<file path="config.mk">
export PLATFORM = ihp-sg13g2
export DESIGN_NAME = interrupt_dispatcher
export DESIGN_NICKNAME = d
export VERILOG_FILES = /design/src/rtl/interrupt_dispatcher.sv
export SDC_FILE = /design/constraint.sdc
export NUM_CORES = 1
export LEC_CHECK = 0
export ABC_AREA = 1
export ABC_CLOCK_PERIOD_IN_PS = 1300
export BUFFER_PORTS_ARGS = -buffer_cell sg13g2_buf_2
export CORE_AREA = 25 25 91 94
export CTS_CLUSTER_SIZE = 7
export DETAILED_ROUTE_END_ITERATION = 12
export DIE_AREA = 0 0 116 119
export GPL_ROUTABILITY_DRIVEN = 0
export PLACE_DENSITY = 0.87
export SYNTH_ARGS = -nofsm -noshare
export SYNTH_HDL_FRONTEND = slang
export SYNTH_SLANG_ARGS = --single-unit
export TNS_END_PERCENT = 50
</file>
<file path="constraint.sdc">
create_clock -name clk -period 1.3 [get_ports clk]
set_input_delay 0.195 -clock clk [delete_from_list [all_inputs] [get_ports clk]]
set_output_delay 0.195 -clock clk [all_outputs]
set_load 0.05 [all_outputs]
</file>
<file path="src/rtl/interrupt_dispatcher.sv">
// Offers pending interrupt sources to two CPUs and tracks ack/reti per source.
// Latency: flag->offer 1 cycle, ack->handling 1 cycle, reti->RETI 1 cycle; same source redispatchable 2 cycles after RETI.
// Backpressure: a CPU is offered work only while available in IDLE; an unacked offer is withdrawn after ACK_TIMEOUT cycles.
module interrupt_dispatcher #(
   parameter int ACK_TIMEOUT = 16,
   parameter int ROUND_ROBIN = 0
) (
   input  logic       clk,
   input  logic       rst_n,
   input  logic       interrupt_flag_1,
   input  logic       interrupt_flag_2,
   input  logic       interrupt_flag_3,
   output logic       interrupt_handling_1,
   output logic       interrupt_handling_2,
   output logic       interrupt_handling_3,
   output logic       RETI_1,
   output logic       RETI_2,
   output logic       RETI_3,
   input  logic       cpu0_available,
   input  logic       cpu1_available,
   output logic       cpu0_irq_valid,
   output logic       cpu1_irq_valid,
   output logic [1:0] cpu0_irq_id,
   output logic [1:0] cpu1_irq_id,
   input  logic       cpu0_irq_ack,
   input  logic       cpu1_irq_ack,
   input  logic       cpu0_reti,
   input  logic       cpu1_reti
);

   localparam int CW = $clog2(ACK_TIMEOUT + 1);
   localparam logic [CW-1:0] CNT_LAST = CW'(ACK_TIMEOUT - 1);

   localparam logic [1:0] S_IDLE    = 2'd0;
   localparam logic [1:0] S_OFFER   = 2'd1;
   localparam logic [1:0] S_SERVICE = 2'd2;
   localparam logic [1:0] S_RELEASE = 2'd3;

   logic [1:0]    state_q [2];
   logic [1:0]    id_q    [2];
   logic [CW-1:0] cnt_q   [2];
   logic [3:1]    guard_q;
   logic [1:0]    ptr_q;

   logic [3:1] flag;
   logic [3:1] busy;
   logic [3:1] rel_now;
   logic [3:1] in_service;
   logic [3:1] elig;
   logic [3:1] elig_cpu1;
   logic [1:0] avail;
   logic [1:0] ack;
   logic [1:0] reti;
   logic [1:0] take;
   logic [1:0] acked;
   logic [1:0] src_flag;
   logic [1:0] pick_id [2];
   logic [1:0] start;

   assign flag  = {interrupt_flag_3, interrupt_flag_2, interrupt_flag_1};
   assign avail = {cpu1_available, cpu0_available};
   assign ack   = {cpu1_irq_ack, cpu0_irq_ack};
   assign reti  = {cpu1_reti, cpu0_reti};

   function automatic logic [1:0] next_src(input logic [1:0] s);
      return (s == 2'd3) ? 2'd1 : s + 2'd1;
   endfunction

   // First candidate in circular order beginning at start; 0 if none.
   function automatic logic [1:0] pick_src(input logic [3:1] cand, input logic [1:0] first);
      logic [1:0] s;
      logic [1:0] found;
      found = 2'd0;
      s     = first;
      for (int k = 0; k < 3; k++) begin
         if (found == 2'd0 && cand[s]) found = s;
         s = next_src(s);
      end
      return found;
   endfunction

   always_comb begin
      busy       = '0;
      rel_now    = '0;
      in_service = '0;
      src_flag   = '0;
      for (int c = 0; c < 2; c++) begin
         for (int x = 1; x <= 3; x++) begin
            if (id_q[c] == 2'(x)) begin
               if (state_q[c] != S_IDLE)    busy[x]       = 1'b1;
               if (state_q[c] == S_SERVICE) in_service[x] = 1'b1;
               if (state_q[c] == S_RELEASE) rel_now[x]    = 1'b1;
               if (flag[x])                 src_flag[c]   = 1'b1;
            end
         end
      end
   end

   // The guard covers the RELEASE cycle and the one after, letting the source's empty flag settle.
   assign elig  = flag & ~busy & ~(rel_now | guard_q);
   assign start = (ROUND_ROBIN != 0) ? ptr_q : 2'd1;

   always_comb begin
      pick_id[0] = pick_src(elig, start);
      take[0]    = (state_q[0] == S_IDLE) && avail[0] && (pick_id[0] != 2'd0);
      elig_cpu1  = elig;
      for (int x = 1; x <= 3; x++) begin
         if (take[0] && pick_id[0] == 2'(x)) elig_cpu1[x] = 1'b0;
      end
      pick_id[1] = pick_src(elig_cpu1, start);
      take[1]    = (state_q[1] == S_IDLE) && avail[1] && (pick_id[1] != 2'd0);
      acked[0]   = (state_q[0] == S_OFFER) && ack[0];
      acked[1]   = (state_q[1] == S_OFFER) && ack[1];
   end

   always_ff @(posedge clk or negedge rst_n) begin
      if (!rst_n) begin
         for (int c = 0; c < 2; c++) begin
            state_q[c] <= S_IDLE;
            id_q[c]    <= 2'd0;
            cnt_q[c]   <= '0;
         end
         guard_q <= '0;
         ptr_q   <= 2'd1;
      end else begin
         guard_q <= rel_now;
         if (acked[1])      ptr_q <= next_src(id_q[1]);
         else if (acked[0]) ptr_q <= next_src(id_q[0]);
         for (int c = 0; c < 2; c++) begin
            case (state_q[c])
               S_IDLE: begin
                  if (take[c]) begin
                     state_q[c] <= S_OFFER;
                     id_q[c]    <= pick_id[c];
                     cnt_q[c]   <= '0;
                  end
               end
               S_OFFER: begin
                  if (ack[c]) begin
                     state_q[c] <= S_SERVICE;
                  end else if (!src_flag[c] || cnt_q[c] == CNT_LAST) begin
                     state_q[c] <= S_IDLE;
                     id_q[c]    <= 2'd0;
                  end else begin
                     cnt_q[c] <= cnt_q[c] + 1'b1;
                  end
               end
               S_SERVICE: begin
                  if (reti[c]) state_q[c] <= S_RELEASE;
               end
               default: begin
                  state_q[c] <= S_IDLE;
                  id_q[c]    <= 2'd0;
               end
            endcase
         end
      end
   end

   assign cpu0_irq_valid = (state_q[0] == S_OFFER);
   assign cpu1_irq_valid = (state_q[1] == S_OFFER);
   assign cpu0_irq_id    = cpu0_irq_valid ? id_q[0] : 2'd0;
   assign cpu1_irq_id    = cpu1_irq_valid ? id_q[1] : 2'd0;

   assign interrupt_handling_1 = in_service[1];
   assign interrupt_handling_2 = in_service[2];
   assign interrupt_handling_3 = in_service[3];
   assign RETI_1 = rel_now[1];
   assign RETI_2 = rel_now[2];
   assign RETI_3 = rel_now[3];

endmodule

</file>
==> key figures, run 1 <==
Clock network
  – Clk slew on worst S/H paths: 0.08 ns
  – Clock Path Buffers: 2
  – Worst skew pair latency: 0.20 ns
  – # H-tree levels: 2
  – Number of clock sinks: 21
  – CTS hold repair buffers: 0
  – Root buffer cell: buf_2
  – CTS tree: built
  – Num CTS Buffers: 5

Placed design
  – Worst slack at placement: 0.00518 ns
  – Input/output buffers: 22
  – Post-DP HPWL: 3720 um

Power and ir drop
  – Maximum vdd drop: 11.8 mV
  – PD cells: 903 nW/um^2
  – Overall power: 2.64 mW
  – Pleak: 89.0 nW

Drt
  – Metal2 wire length: 2630 um
  – Routed vias: 1362
  – WL Metal3: 2180 um
  – DR WL Metal4: 156 um
  – Drt first pass iters: 4
  – DR iter-0 viols: 112
  – Routed WL: 4960 um
  – Post-route ant nets: 0
  – DR DRC count: 0
  – Average vias per placed instance: 5.51
  – Per-cell routed wire length: 20.1 um

Layout
  – Fraction of layout cells with a size suffix above 1: 28.7%
  – Most frequent cells in the layout: nand2_1 (33), inv_1 (31), buf_1 (28), buf_2 (26), o21ai_1 (17)
  – Core Util, Final: 69.9%
  – N_diodes: 0
  – Multi-input combinational cell area: 1210 um^2
  – Commonest non-fill, non-tap cell in the layout: nand2_1
  – Register area: 1040 um^2
  – Layout area overhead: 22.4%
  – Nets: 257
  – FILL cells: 239

STA
  – Slew headroom: 90.5%
  – Fin crit period: 1.37 ns
  – Period utilisation layout: 106%
  – Slew Limit Fails: 0
  – Least-Margin Pin Slew: 0.238 ns
  – Clk_skew: 0.0125 ns
  – Endpoints failing setup: 7
  – Final Hold Fails: 0
  – Fmax: 0.728 GHz
  – Unrepaired setup endpoints after global routing: yes
  – Post-route setup slack: -0.0735 ns
  – Pins over their fanout limit: 0
  – Setup_tns: -0.255 ns

Floorplan
  – Die footprint: 13800 um^2
  – Boundary Pins: 23
  – Effective utilization at floorplan: 57.1%
  – Die width: 116 um
  – # rows: 17
  – Core area: 4190 um^2
  – Chip height: 119 um
  – N_taps: 0

Synthesis
  – Register area share after synthesis: 43.0%
  – #FFs+latches synth: 21
  – Post-Synthesis Cell Area: 2390 um^2
  – Syn Inst Count: 188
  – Synthesized net count: 199
  – Warnings, synthesis: 1
  – Syn Area/Cell: 12.7 um^2
  – Synth cell types: 19

Global routing
  – Initial antenna violation count: 0
  – Metal2 Usage GRT: 12.4%
  – GRT Total Usage: 4.88%
  – GR Metal3 Demand/Resource: 7.70%
  – Total gr overflow: 0
  – First-pass GRT wire length: 7660 um
  – Largest net degree at the start of global routing: 9
  – GRT busiest layer: Metal2
  – Grt Metal4 use: 0%
  – Vias in the first global route: 1278

Worst setup path
  – R2r startpoint: state_q[2]$_DFFE_PN0P_
  – Critical path endpoint category: flop
  – Crit path capture: cnt_q[3]$_DFFE_PN0P_
  – Max FO, Critical Path: 4
  – Reg-to-Reg End: cnt_q[3]$_DFFE_PN0P_
  – CP Data Required Time: 1.38 ns
  – Kind of critical path: reg -> reg
  – Crit start category: flop
  – Worst setup path startpoint: state_q[2]$_DFFE_PN0P_
  – Worst EP arrival: 1.45 ns
  – R2r setup slk: -0.07 ns
  – Reg2reg path depth: 12

Run status
  – Violated checks: setup timing
  – Status: complete, but fails checks

Job
  – Max Cap Viol: 0

Min path
  – Hold WC Path Type: in -> reg
  – Worst hold start: cpu1_irq_ack
kinds of logic (layout without fill, tap and decap cells):
group	after synthesis	after routing	share of synthesized area [%]
DFF	21	21	43.0
AOI/OAI and AO/OA	30	30	11.8
and+or+nand+nor	103	103	37.0
buffers and inverters	34	93	8.19
registers in the layout, indices dropped and copies added, names as in the netlist:
name     flops
cnt_q       10
id_q         4
guard_q      3
state_q      4
synth_stat cells, drive strengths merged:
master	count	area share, %
a21o	1	0.53
a21oi	11	4.4
a22oi	1	0.45
dfrbpq	21	43
inv	34	8.2
nand2	46	15
nand2b	5	1.9
nand3	14	5.3
nand3b	1	0.53
nand4	3	1.4
nor2	24	8.5
nor2b	9	3.7
nor3	1	0.38
o21ai	17	6.4
layout make-up:
class                      count  share of cell area [%]
multi-input combinational    133                    41.2
sequential                    21                    35.5
timing repair buffer          51                    14.4
inverter                      34                    6.69
clock buffer                   5                    1.55
clock inverter                 3                   0.557
report_power, final:
| group | total [mW] | switching, mW | internal, mW |
|---|---|---|---|
| clock | 0.235 | 0.151 | 0.0841 |
| sequential | 1.25 | 0.0997 | 1.15 |
| combinational | 1.16 | 0.754 | 0.411 |
metrics by stage:
stage | hold slack [ns] | std cells | area (um^2)
finish | 0.198 | 247 | 2930
global route | 0.184 | 247 | 2930
CTS | 0.190 | 234 | 2790
detailed placement | 0.268 | 223 | 2690
global placement | 0.266 | 223 | 2690
floorplan | 0.249 | 188 | 2400
repair_timing:
action | in CTS | in global routing
gates resized for setup | 4 | 14
cloned | 0 | 0
setup buffers | 3 | 14
pin swaps | 4 | 8
endpoints found under the setup margin | 2 | 16
metal layers:
metal / share of wire [%] / vias up
Metal2: 53 / 598
Metal3: 44 / 43
Metal5: 0 / -
Metal1: - / 721
Metal4: 3.1 / 0
worst min path at each step:
stage	to	slack (ns)	cells after the start
floorplan	cnt_q[4]$_DFFE_PN0P_	0.25	2
global placement	cnt_q[9]$_DFFE_PN0P_	0.27	2
CTS	state_q[1]$_DFFE_PN0P_	0.19	2
global route	state_q[1]$_DFFE_PN0P_	0.18	2
detailed placement	cnt_q[9]$_DFFE_PN0P_	0.27	2
finish	state_q[1]$_DFFE_PN0P_	0.20	2
worst max-delay path, stage by stage, from the launching register on:
cell	delay [ns]
dfrbpq_2	0.21
nor2_2	0.10
nor2_2	0.05
nor2_2	0.06
nand2_2	0.08
inv_1	0.06
nand4_1	0.10
nand2_1	0.09
nand3_1	0.14
nand3_1	0.13
buf_1	0.10
nand3_1	0.09
nand2_1	0.05
Power figures use the tool's default switching activity.
==> run 2, diff against run 1 <==
Settings changed: BUFFER_PORTS_ARGS -buffer_cell sg13g2_buf_2 to -buffer_cell sg13g2_buf_1, CORE_AREA 25 25 91 94 to 17 17 88 91, DIE_AREA 0 0 116 119 to 0 0 105 108, PLACE_DENSITY 0.87 to 0.77.
==> run 2 against run 1 <==
The flow still finishes with violations (setup timing). Register-to-register slack gained 0.07 ns. Die area shrank 18%. Fmax grew 5.4%. Largest power group unchanged. Sequential share of layout area grew 1.1 points. Sequential power is essentially flat. Routed wire length shrank 11%.
==> key figures, run 2 (same netlist as run 1, synthesis figures left out) <==
Placed design
  – Worst slack at placement: 0.0108 ns (+0.00560 ns)
  – Input/output buffers: 22 (unchanged)
  – Placed instance count: 224 (+0.45%)
  – Post-DP HPWL: 3510 um (-5.9%)
  – DP Area: 2660 um^2 (-1.2%)

Layout
  – Core Util, Final: 55.8% (-14 points)
  – Design area: 2830 um^2 (-3.5%)
  – N_diodes: 0 (unchanged)
  – Fraction of layout cells with a size suffix above 1: 19.7% (-9.0 points)
  – Most flops, register: cnt_q
  – Commonest non-fill, non-tap cell in the layout: nand2_1
  – Most frequent cells in the layout: nand2_1 (37), buf_1 (36), inv_1 (30), o21ai_1 (17), dfrbpq_1 (16)
  – Nets: 248 (-3.5%)
  – Max reg flops: 10 (unchanged)
  – Layout area overhead: 18.2%
  – Final Non-Filler Cells: 238 (-3.6%)
  – Largest regs: cnt_q x10, id_q x4, state_q x4

Floorplan
  – Boundary Pins: 23 (unchanged)
  – Chip height: 108 um (-9.2%)
  – Core area: 5070 um^2 (+21%)
  – N_taps: 0 (unchanged)
  – # rows: 19 (+2)
  – Effective utilization at floorplan: 47.2% (-9.8 points)
  – Die width: 105 um (-9.5%)
  – Die footprint: 11300 um^2 (-18%)

STA
  – Setup_tns: -0.00509 ns (+0.250 ns)
  – Least-Margin Pin Slew: 0.230 ns (-0.00815 ns)
  – Post-route setup slack: -0.00253 ns (+0.0709 ns)
  – Fmax: 0.768 GHz (+5.4%)
  – Slew Limit Fails: 0 (unchanged)
  – Final Hold Fails: 0 (unchanged)
  – Unrepaired setup endpoints after global routing: yes
  – Slew headroom: 90.8% (+0.32 points)
  – Clk_skew: 0.00869 ns (-0.00385 ns)
  – Period utilisation layout: 100% (-5.5 points)
  – Fin crit period: 1.30 ns (-0.0709 ns)
  – Pins over their fanout limit: 0 (unchanged)
  – Endpoints failing setup: 3 (-4)

Clock network
  – Num CTS Buffers: 5 (unchanged)
  – # H-tree levels: 2 (unchanged)
  – CTS tree: built
  – Clock Path Buffers: 2 (unchanged)
  – Clk slew on worst S/H paths: 0.05 ns (-0.03 ns)
  – Root buffer cell: buf_4
  – Number of clock sinks: 21 (unchanged)
  – Worst skew pair latency: 0.20 ns (about the same)
  – CTS hold repair buffers: 0 (unchanged)

Min path
  – Hold WC Path Type: in -> reg

Global routing
  – First-pass GRT wire length: 7210 um (-5.8%)
  – Vias in the first global route: 1273 (-0.39%)
  – Largest net degree at the start of global routing: 9 (unchanged)
  – GRT Total Usage: 5.63% (+0.75 points)
  – Total gr overflow: 0 (unchanged)
  – Initial antenna violation count: 0 (unchanged)

Power and ir drop
  – Pleak: 148 nW (+67%)
  – PD cells: 924 nW/um^2 (+2.3%)
  – Maximum vdd drop: 9.96 mV (-15%)

Worst setup path
  – Crit start category: flop
  – Max FO, Critical Path: 5 (+1)
  – R2r setup slk: -0.003 ns (+0.07 ns)
  – Worst EP arrival: 1.38 ns (-0.07 ns)
  – CP Data Required Time: 1.38 ns (about the same)
  – Critical path endpoint category: flop
  – Kind of critical path: reg -> reg

Run status
  – Violated checks: setup timing
  – Status: complete, but fails checks

Drt
  – Post-route ant nets: 0 (unchanged)
  – Routed vias: 1283 (-5.8%)
  – DR iter-0 viols: 74 (-34%)
  – Routed WL: 4420 um (-11%)
  – Per-cell routed wire length: 18.6 um (-7.5%)
  – DR DRC count: 0 (unchanged)
  – Average vias per placed instance: 5.39 (-2.2%)
  – Drt first pass iters: 4 (unchanged)

Job
  – Max Cap Viol: 0 (unchanged)
## run 2: cell types whose count changed in the layout (fill, tap and decap cells not counted)
cell      previous run  this run
inv_2                6         7
a21oi_1              8        10
nand2_2             13         9
inv_1               31        30
buf_1               28        36
buf_2               26         5
nand2_1             33        37
dfrbpq_1            14        16
dfrbpq_2             7         5
a21oi_2              3         1
buf_4                2         6
## run 2: worst paths after layout
kind | cells after the start | start | to
setup reg to reg | 12 | state_q[3]$_DFFE_PN0P_ | cnt_q[3]$_DFFE_PN0P_
min in group asynchronous | 1 | rst_n | state_q[3]$_DFFE_PN0P_
setup / recovery | 12 | state_q[3]$_DFFE_PN0P_ | cnt_q[3]$_DFFE_PN0P_
hold / removal | 2 | cpu1_irq_ack | state_q[1]$_DFFE_PN0P_
max in group asynchronous | 2 | rst_n | cnt_q[8]$_DFFE_PN0P_
hold reg to reg | 2 | cnt_q[4]$_DFFE_PN0P_ | cnt_q[4]$_DFFE_PN0P_
## run 2: final cells by class
cell class                 instances  area (um^2)
inverter                          34          198
multi-input combinational        133         1180
timing repair buffer              42          321
clock buffer                       5         72.6
fill                             311         2240
sequential                        21         1040
clock inverter                     3         16.3
## run 2: per-layer routing
| metal | global-route usage, % | part of all wire (%) | up-vias | wire length (um) |
|---|---|---|---|---|
| Metal1 | - | - | 706 | - |
| Metal2 | 13.8 | 55 | 563 | 2420 |
| Metal3 | 9.15 | 44 | 14 | 1930 |
| Metal4 | 0 | 1.6 | 0 | 70 |
| Metal5 | 0 | 0 | - | 0 |
## run 2: report_power, final
group,total [mW],switching [mW],internal (mW)
combinational,1.07,0.715,0.357
clock,0.303,0.155,0.149
sequential,1.24,0.0899,1.15
## run 2: what timing repair did
| action | 4_1_cts | 5_1_grt |
|---|---|---|
| resized for setup | 2 | 13 |
| endpoints found under the setup margin | 2 | 16 |
| pin swaps | 0 | 6 |
| setup buffers | 0 | 6 |
| gates cloned | 0 | 0 |
## run 2: critical path, stage by stage, from the launching register on
cell and delay (ns):
dfrbpq_2 0.19, nor2_2 0.11, nor2_1 0.07, nor2b_2 0.06
nand2_2 0.07, nand2_2 0.04, nand3_1 0.13, nand2_2 0.06
nand3_1 0.12, nand3_1 0.14, nand2_2 0.10, nand2_1 0.05
nand2_1 0.04
## run 2: per-stage QoR
step	power, mW	hold slack (ns)
after floorplan	1.98	0.249
after global placement	2.23	0.269
after detailed placement	2.24	0.275
after CTS	2.54	0.208
after global routing	2.81	0.214
final	2.61	0.216
==> run 3, diff against run 2 <==
Settings changed: REMOVE_ABC_BUFFERS set to 1.
==> run 3 against run 2 <==
The run still ends with setup timing unresolved. Critical path type unchanged. Sequential share of layout area decreased by 1.5 points. Power grew 3.1%. Flip-flop and latch count stayed put. Die area is the same. Critical path depth stayed put. Combinational power grew 7%. Via count is 5.4% higher. Cell count up 5.9%. Register-to-register slack worse by 0.03 ns. Clock skew fell by 0.0015 ns. Setup slack worse by 0.030 ns.
==> key figures, run 3 (same netlist as run 1, synthesis figures left out) <==
Layout
  – Max reg flops: 10 (unchanged)
  – Largest regs: cnt_q x10, id_q x4, state_q x4
  – Nets: 262 (+5.6%)
  – Most flops, register: cnt_q
  – Layout area overhead: 23.4%
  – Final Non-Filler Cells: 252 (+5.9%)
  – Multi-input combinational cell area: 1210 um^2 (+2.1%)
  – Design area: 2950 um^2 (+4.4%)
  – N_diodes: 0 (unchanged)
  – Register area: 1040 um^2 (+0.17%)
  – FILL cells: 306 (-1.6%)
  – Most frequent cells in the layout: buf_1 (49), nand2_1 (32), inv_1 (30), o21ai_1 (17), dfrbpq_1 (15)
  – Fraction of layout cells with a size suffix above 1: 21.8% (+2.1 points)
  – Commonest non-fill, non-tap cell in the layout: buf_1

Power and ir drop
  – Combinational group share of total power: 42.3% (+1.3 points)
  – Sw Pwr: 1.00 mW (+4.5%)
  – Maximum vdd drop: 7.83 mV (-21%)
  – Clock network fraction of design power: 11.2% (-0.4 points)
  – Share of power burned in registers: 46.5% (-0.9 points)
  – Pleak: 142 nW (-4.2%)
  – Sw frac: 37.2% (+0.53 points)
  – Internal Pwr Total: 1.69 mW (+2.2%)
  – PD cells: 912 nW/um^2 (-1.3%)

STA
  – Endpoints failing setup: 4 (+1)
  – Fin crit period: 1.33 ns (+0.0303 ns)
  – Least-Margin Pin Slew: 0.235 ns (+0.00453 ns)
  – Final Hold Fails: 0 (unchanged)
  – Fmax: 0.750 GHz (-2.3%)
  – Clk_skew: 0.00716 ns (-0.00152 ns)
  – Period utilisation layout: 103% (+2.3 points)
  – Pins over their fanout limit: 0 (unchanged)
  – Slew headroom: 90.6% (-0.18 points)
  – Unrepaired setup endpoints after global routing: yes
  – Post-route setup slack: -0.0328 ns (-0.0303 ns)
  – Slew Limit Fails: 0 (unchanged)

Floorplan
  – Effective utilization at floorplan: 47.2% (unchanged)
  – Die width: 105 um (unchanged)
  – Boundary Pins: 23 (unchanged)
  – Core area: 5070 um^2 (unchanged)
  – # rows: 19 (unchanged)
  – Chip height: 108 um (unchanged)
  – N_taps: 0 (unchanged)
  – Die footprint: 11300 um^2 (unchanged)

Run status
  – Status: complete, but fails checks
  – Violated checks: setup timing

Worst setup path
  – Kind of critical path: reg -> reg
  – Max FO, Critical Path: 5 (unchanged)
  – Crit start category: flop
  – CP Data Required Time: 1.37 ns (about the same)
  – Worst EP arrival: 1.40 ns (+0.02 ns)
  – Reg2reg path depth: 12 (unchanged)
  – Critical path endpoint category: flop

Global routing
  – Vias in the first global route: 1356 (+6.5%)
  – Largest net degree at the start of global routing: 9 (unchanged)
  – Initial antenna violation count: 0 (unchanged)
  – First-pass GRT wire length: 7940 um (+10%)
  – Total gr overflow: 0 (unchanged)
  – GRT Total Usage: 6.17% (+0.54 points)

Drt
  – Routed vias: 1352 (+5.4%)
  – Per-cell routed wire length: 19.6 um (+5.3%)
  – Drt first pass iters: 4 (unchanged)
  – DR iter-0 viols: 90 (+22%)
  – Routed WL: 4930 um (+12%)
  – Post-route ant nets: 0 (unchanged)
  – Average vias per placed instance: 5.37 (-0.48%)
  – DR DRC count: 0 (unchanged)

Job
  – Max Cap Viol: 0 (unchanged)

Placed design
  – Placed instance count: 229 (+2.2%)
  – DP Area: 2690 um^2 (+1.2%)
  – Post-DP HPWL: 3820 um (+9.0%)
  – Input/output buffers: 22 (unchanged)

Clock network
  – Root buffer cell: buf_4
  – Worst skew pair latency: 0.19 ns (about the same)
  – # H-tree levels: 2 (unchanged)
  – Num CTS Buffers: 5 (unchanged)
  – CTS tree: built
  – Number of clock sinks: 21 (unchanged)
  – Clk slew on worst S/H paths: 0.04 ns (about the same)
  – Clock Path Buffers: 2 (unchanged)

Min path
  – Hold WC Path Type: in -> async
==> run 3: cell count changes in the layout (fill, tap and decap cells not counted), sizes merged <==
cell,delta
buf,+14
==> run 3: power groups by stage <==
stage	Clock, mW	Sequential (mW)	Combinational [mW]
2_1_floorplan	0	1.23	0.740
3_3_place_gp	0	1.23	1.00
3_5_place_dp	0	1.24	1.03
4_1_cts	0.308	1.23	1.04
5_1_grt	0.338	1.27	1.27
6_report	0.302	1.25	1.14
==> run 3: metrics by stage <==
stage               worst slack (ns)  hold WS (ns)  power [mW]  setup TNS [ns]  util (%)
floorplan                    -0.0472         0.249        1.97         -0.0940         -
global placement              0.0553         0.266        2.24               0      53.1
detailed placement          -0.00520         0.272        2.27        -0.00877      53.1
CTS                          0.00433         0.221        2.58               0      55.0
global route                  -0.144         0.221        2.88           -1.12      58.3
finish                       -0.0328         0.229        2.69         -0.0762      58.3
==> run 3: path summary, 6_finish.rpt <==
check / from / end / slack, ns
setup / recovery: state_q[2]$_DFFE_PN0P_ / cnt_q[2]$_DFFE_PN0P_ / -0.03
hold / removal: rst_n / state_q[3]$_DFFE_PN0P_ / 0.23
setup reg to reg: state_q[2]$_DFFE_PN0P_ / cnt_q[2]$_DFFE_PN0P_ / -0.03
hold reg to reg: cnt_q[4]$_DFFE_PN0P_ / cnt_q[4]$_DFFE_PN0P_ / 0.29
max in group asynchronous: rst_n / cnt_q[7]$_DFFE_PN0P_ / 0.77
min in group clk: cpu1_irq_ack / state_q[1]$_DFFE_PN0P_ / 0.23
==> run 3: layout make-up <==
class / count / area share, %
clock buffers: 5 / 2.46
clock inverters: 3 / 0.553
inverters: 34 / 6.70
multi-input cells: 133 / 40.9
flip-flops and latches: 21 / 35.2
repair buffers: 56 / 14.2
==> run 3: critical path, stage by stage (launching register included) <==
cell and delay, ns:
dfrbpq_2 0.20, nor2_2 0.11, nor2_2 0.05, nor2_2 0.06
nand2_2 0.08, nand2_2 0.06, nand3_1 0.14, nand2_2 0.07
nand3_1 0.12, nand3_1 0.11, buf_1 0.10, nand3_1 0.08
nand2_1 0.04
==> run 3: what timing repair did <==
action                     CTS  global route
hold endpoints to repair     0             0
pin swaps                    0            11
setup endpoints to repair    3            21
setup buffers                0            15
gates resized for setup      3            20
hold buffers                 0             0
==> run 3: metal layers <==
layer | wire length, um | global-route usage [%] | vias to the layer above
Metal5 | 14 | 0 | -
Metal1 | - | - | 733
Metal3 | 2130 | 9.96 | 36
Metal4 | 219 | 0.123 | 2
Metal2 | 2570 | 15.1 | 581
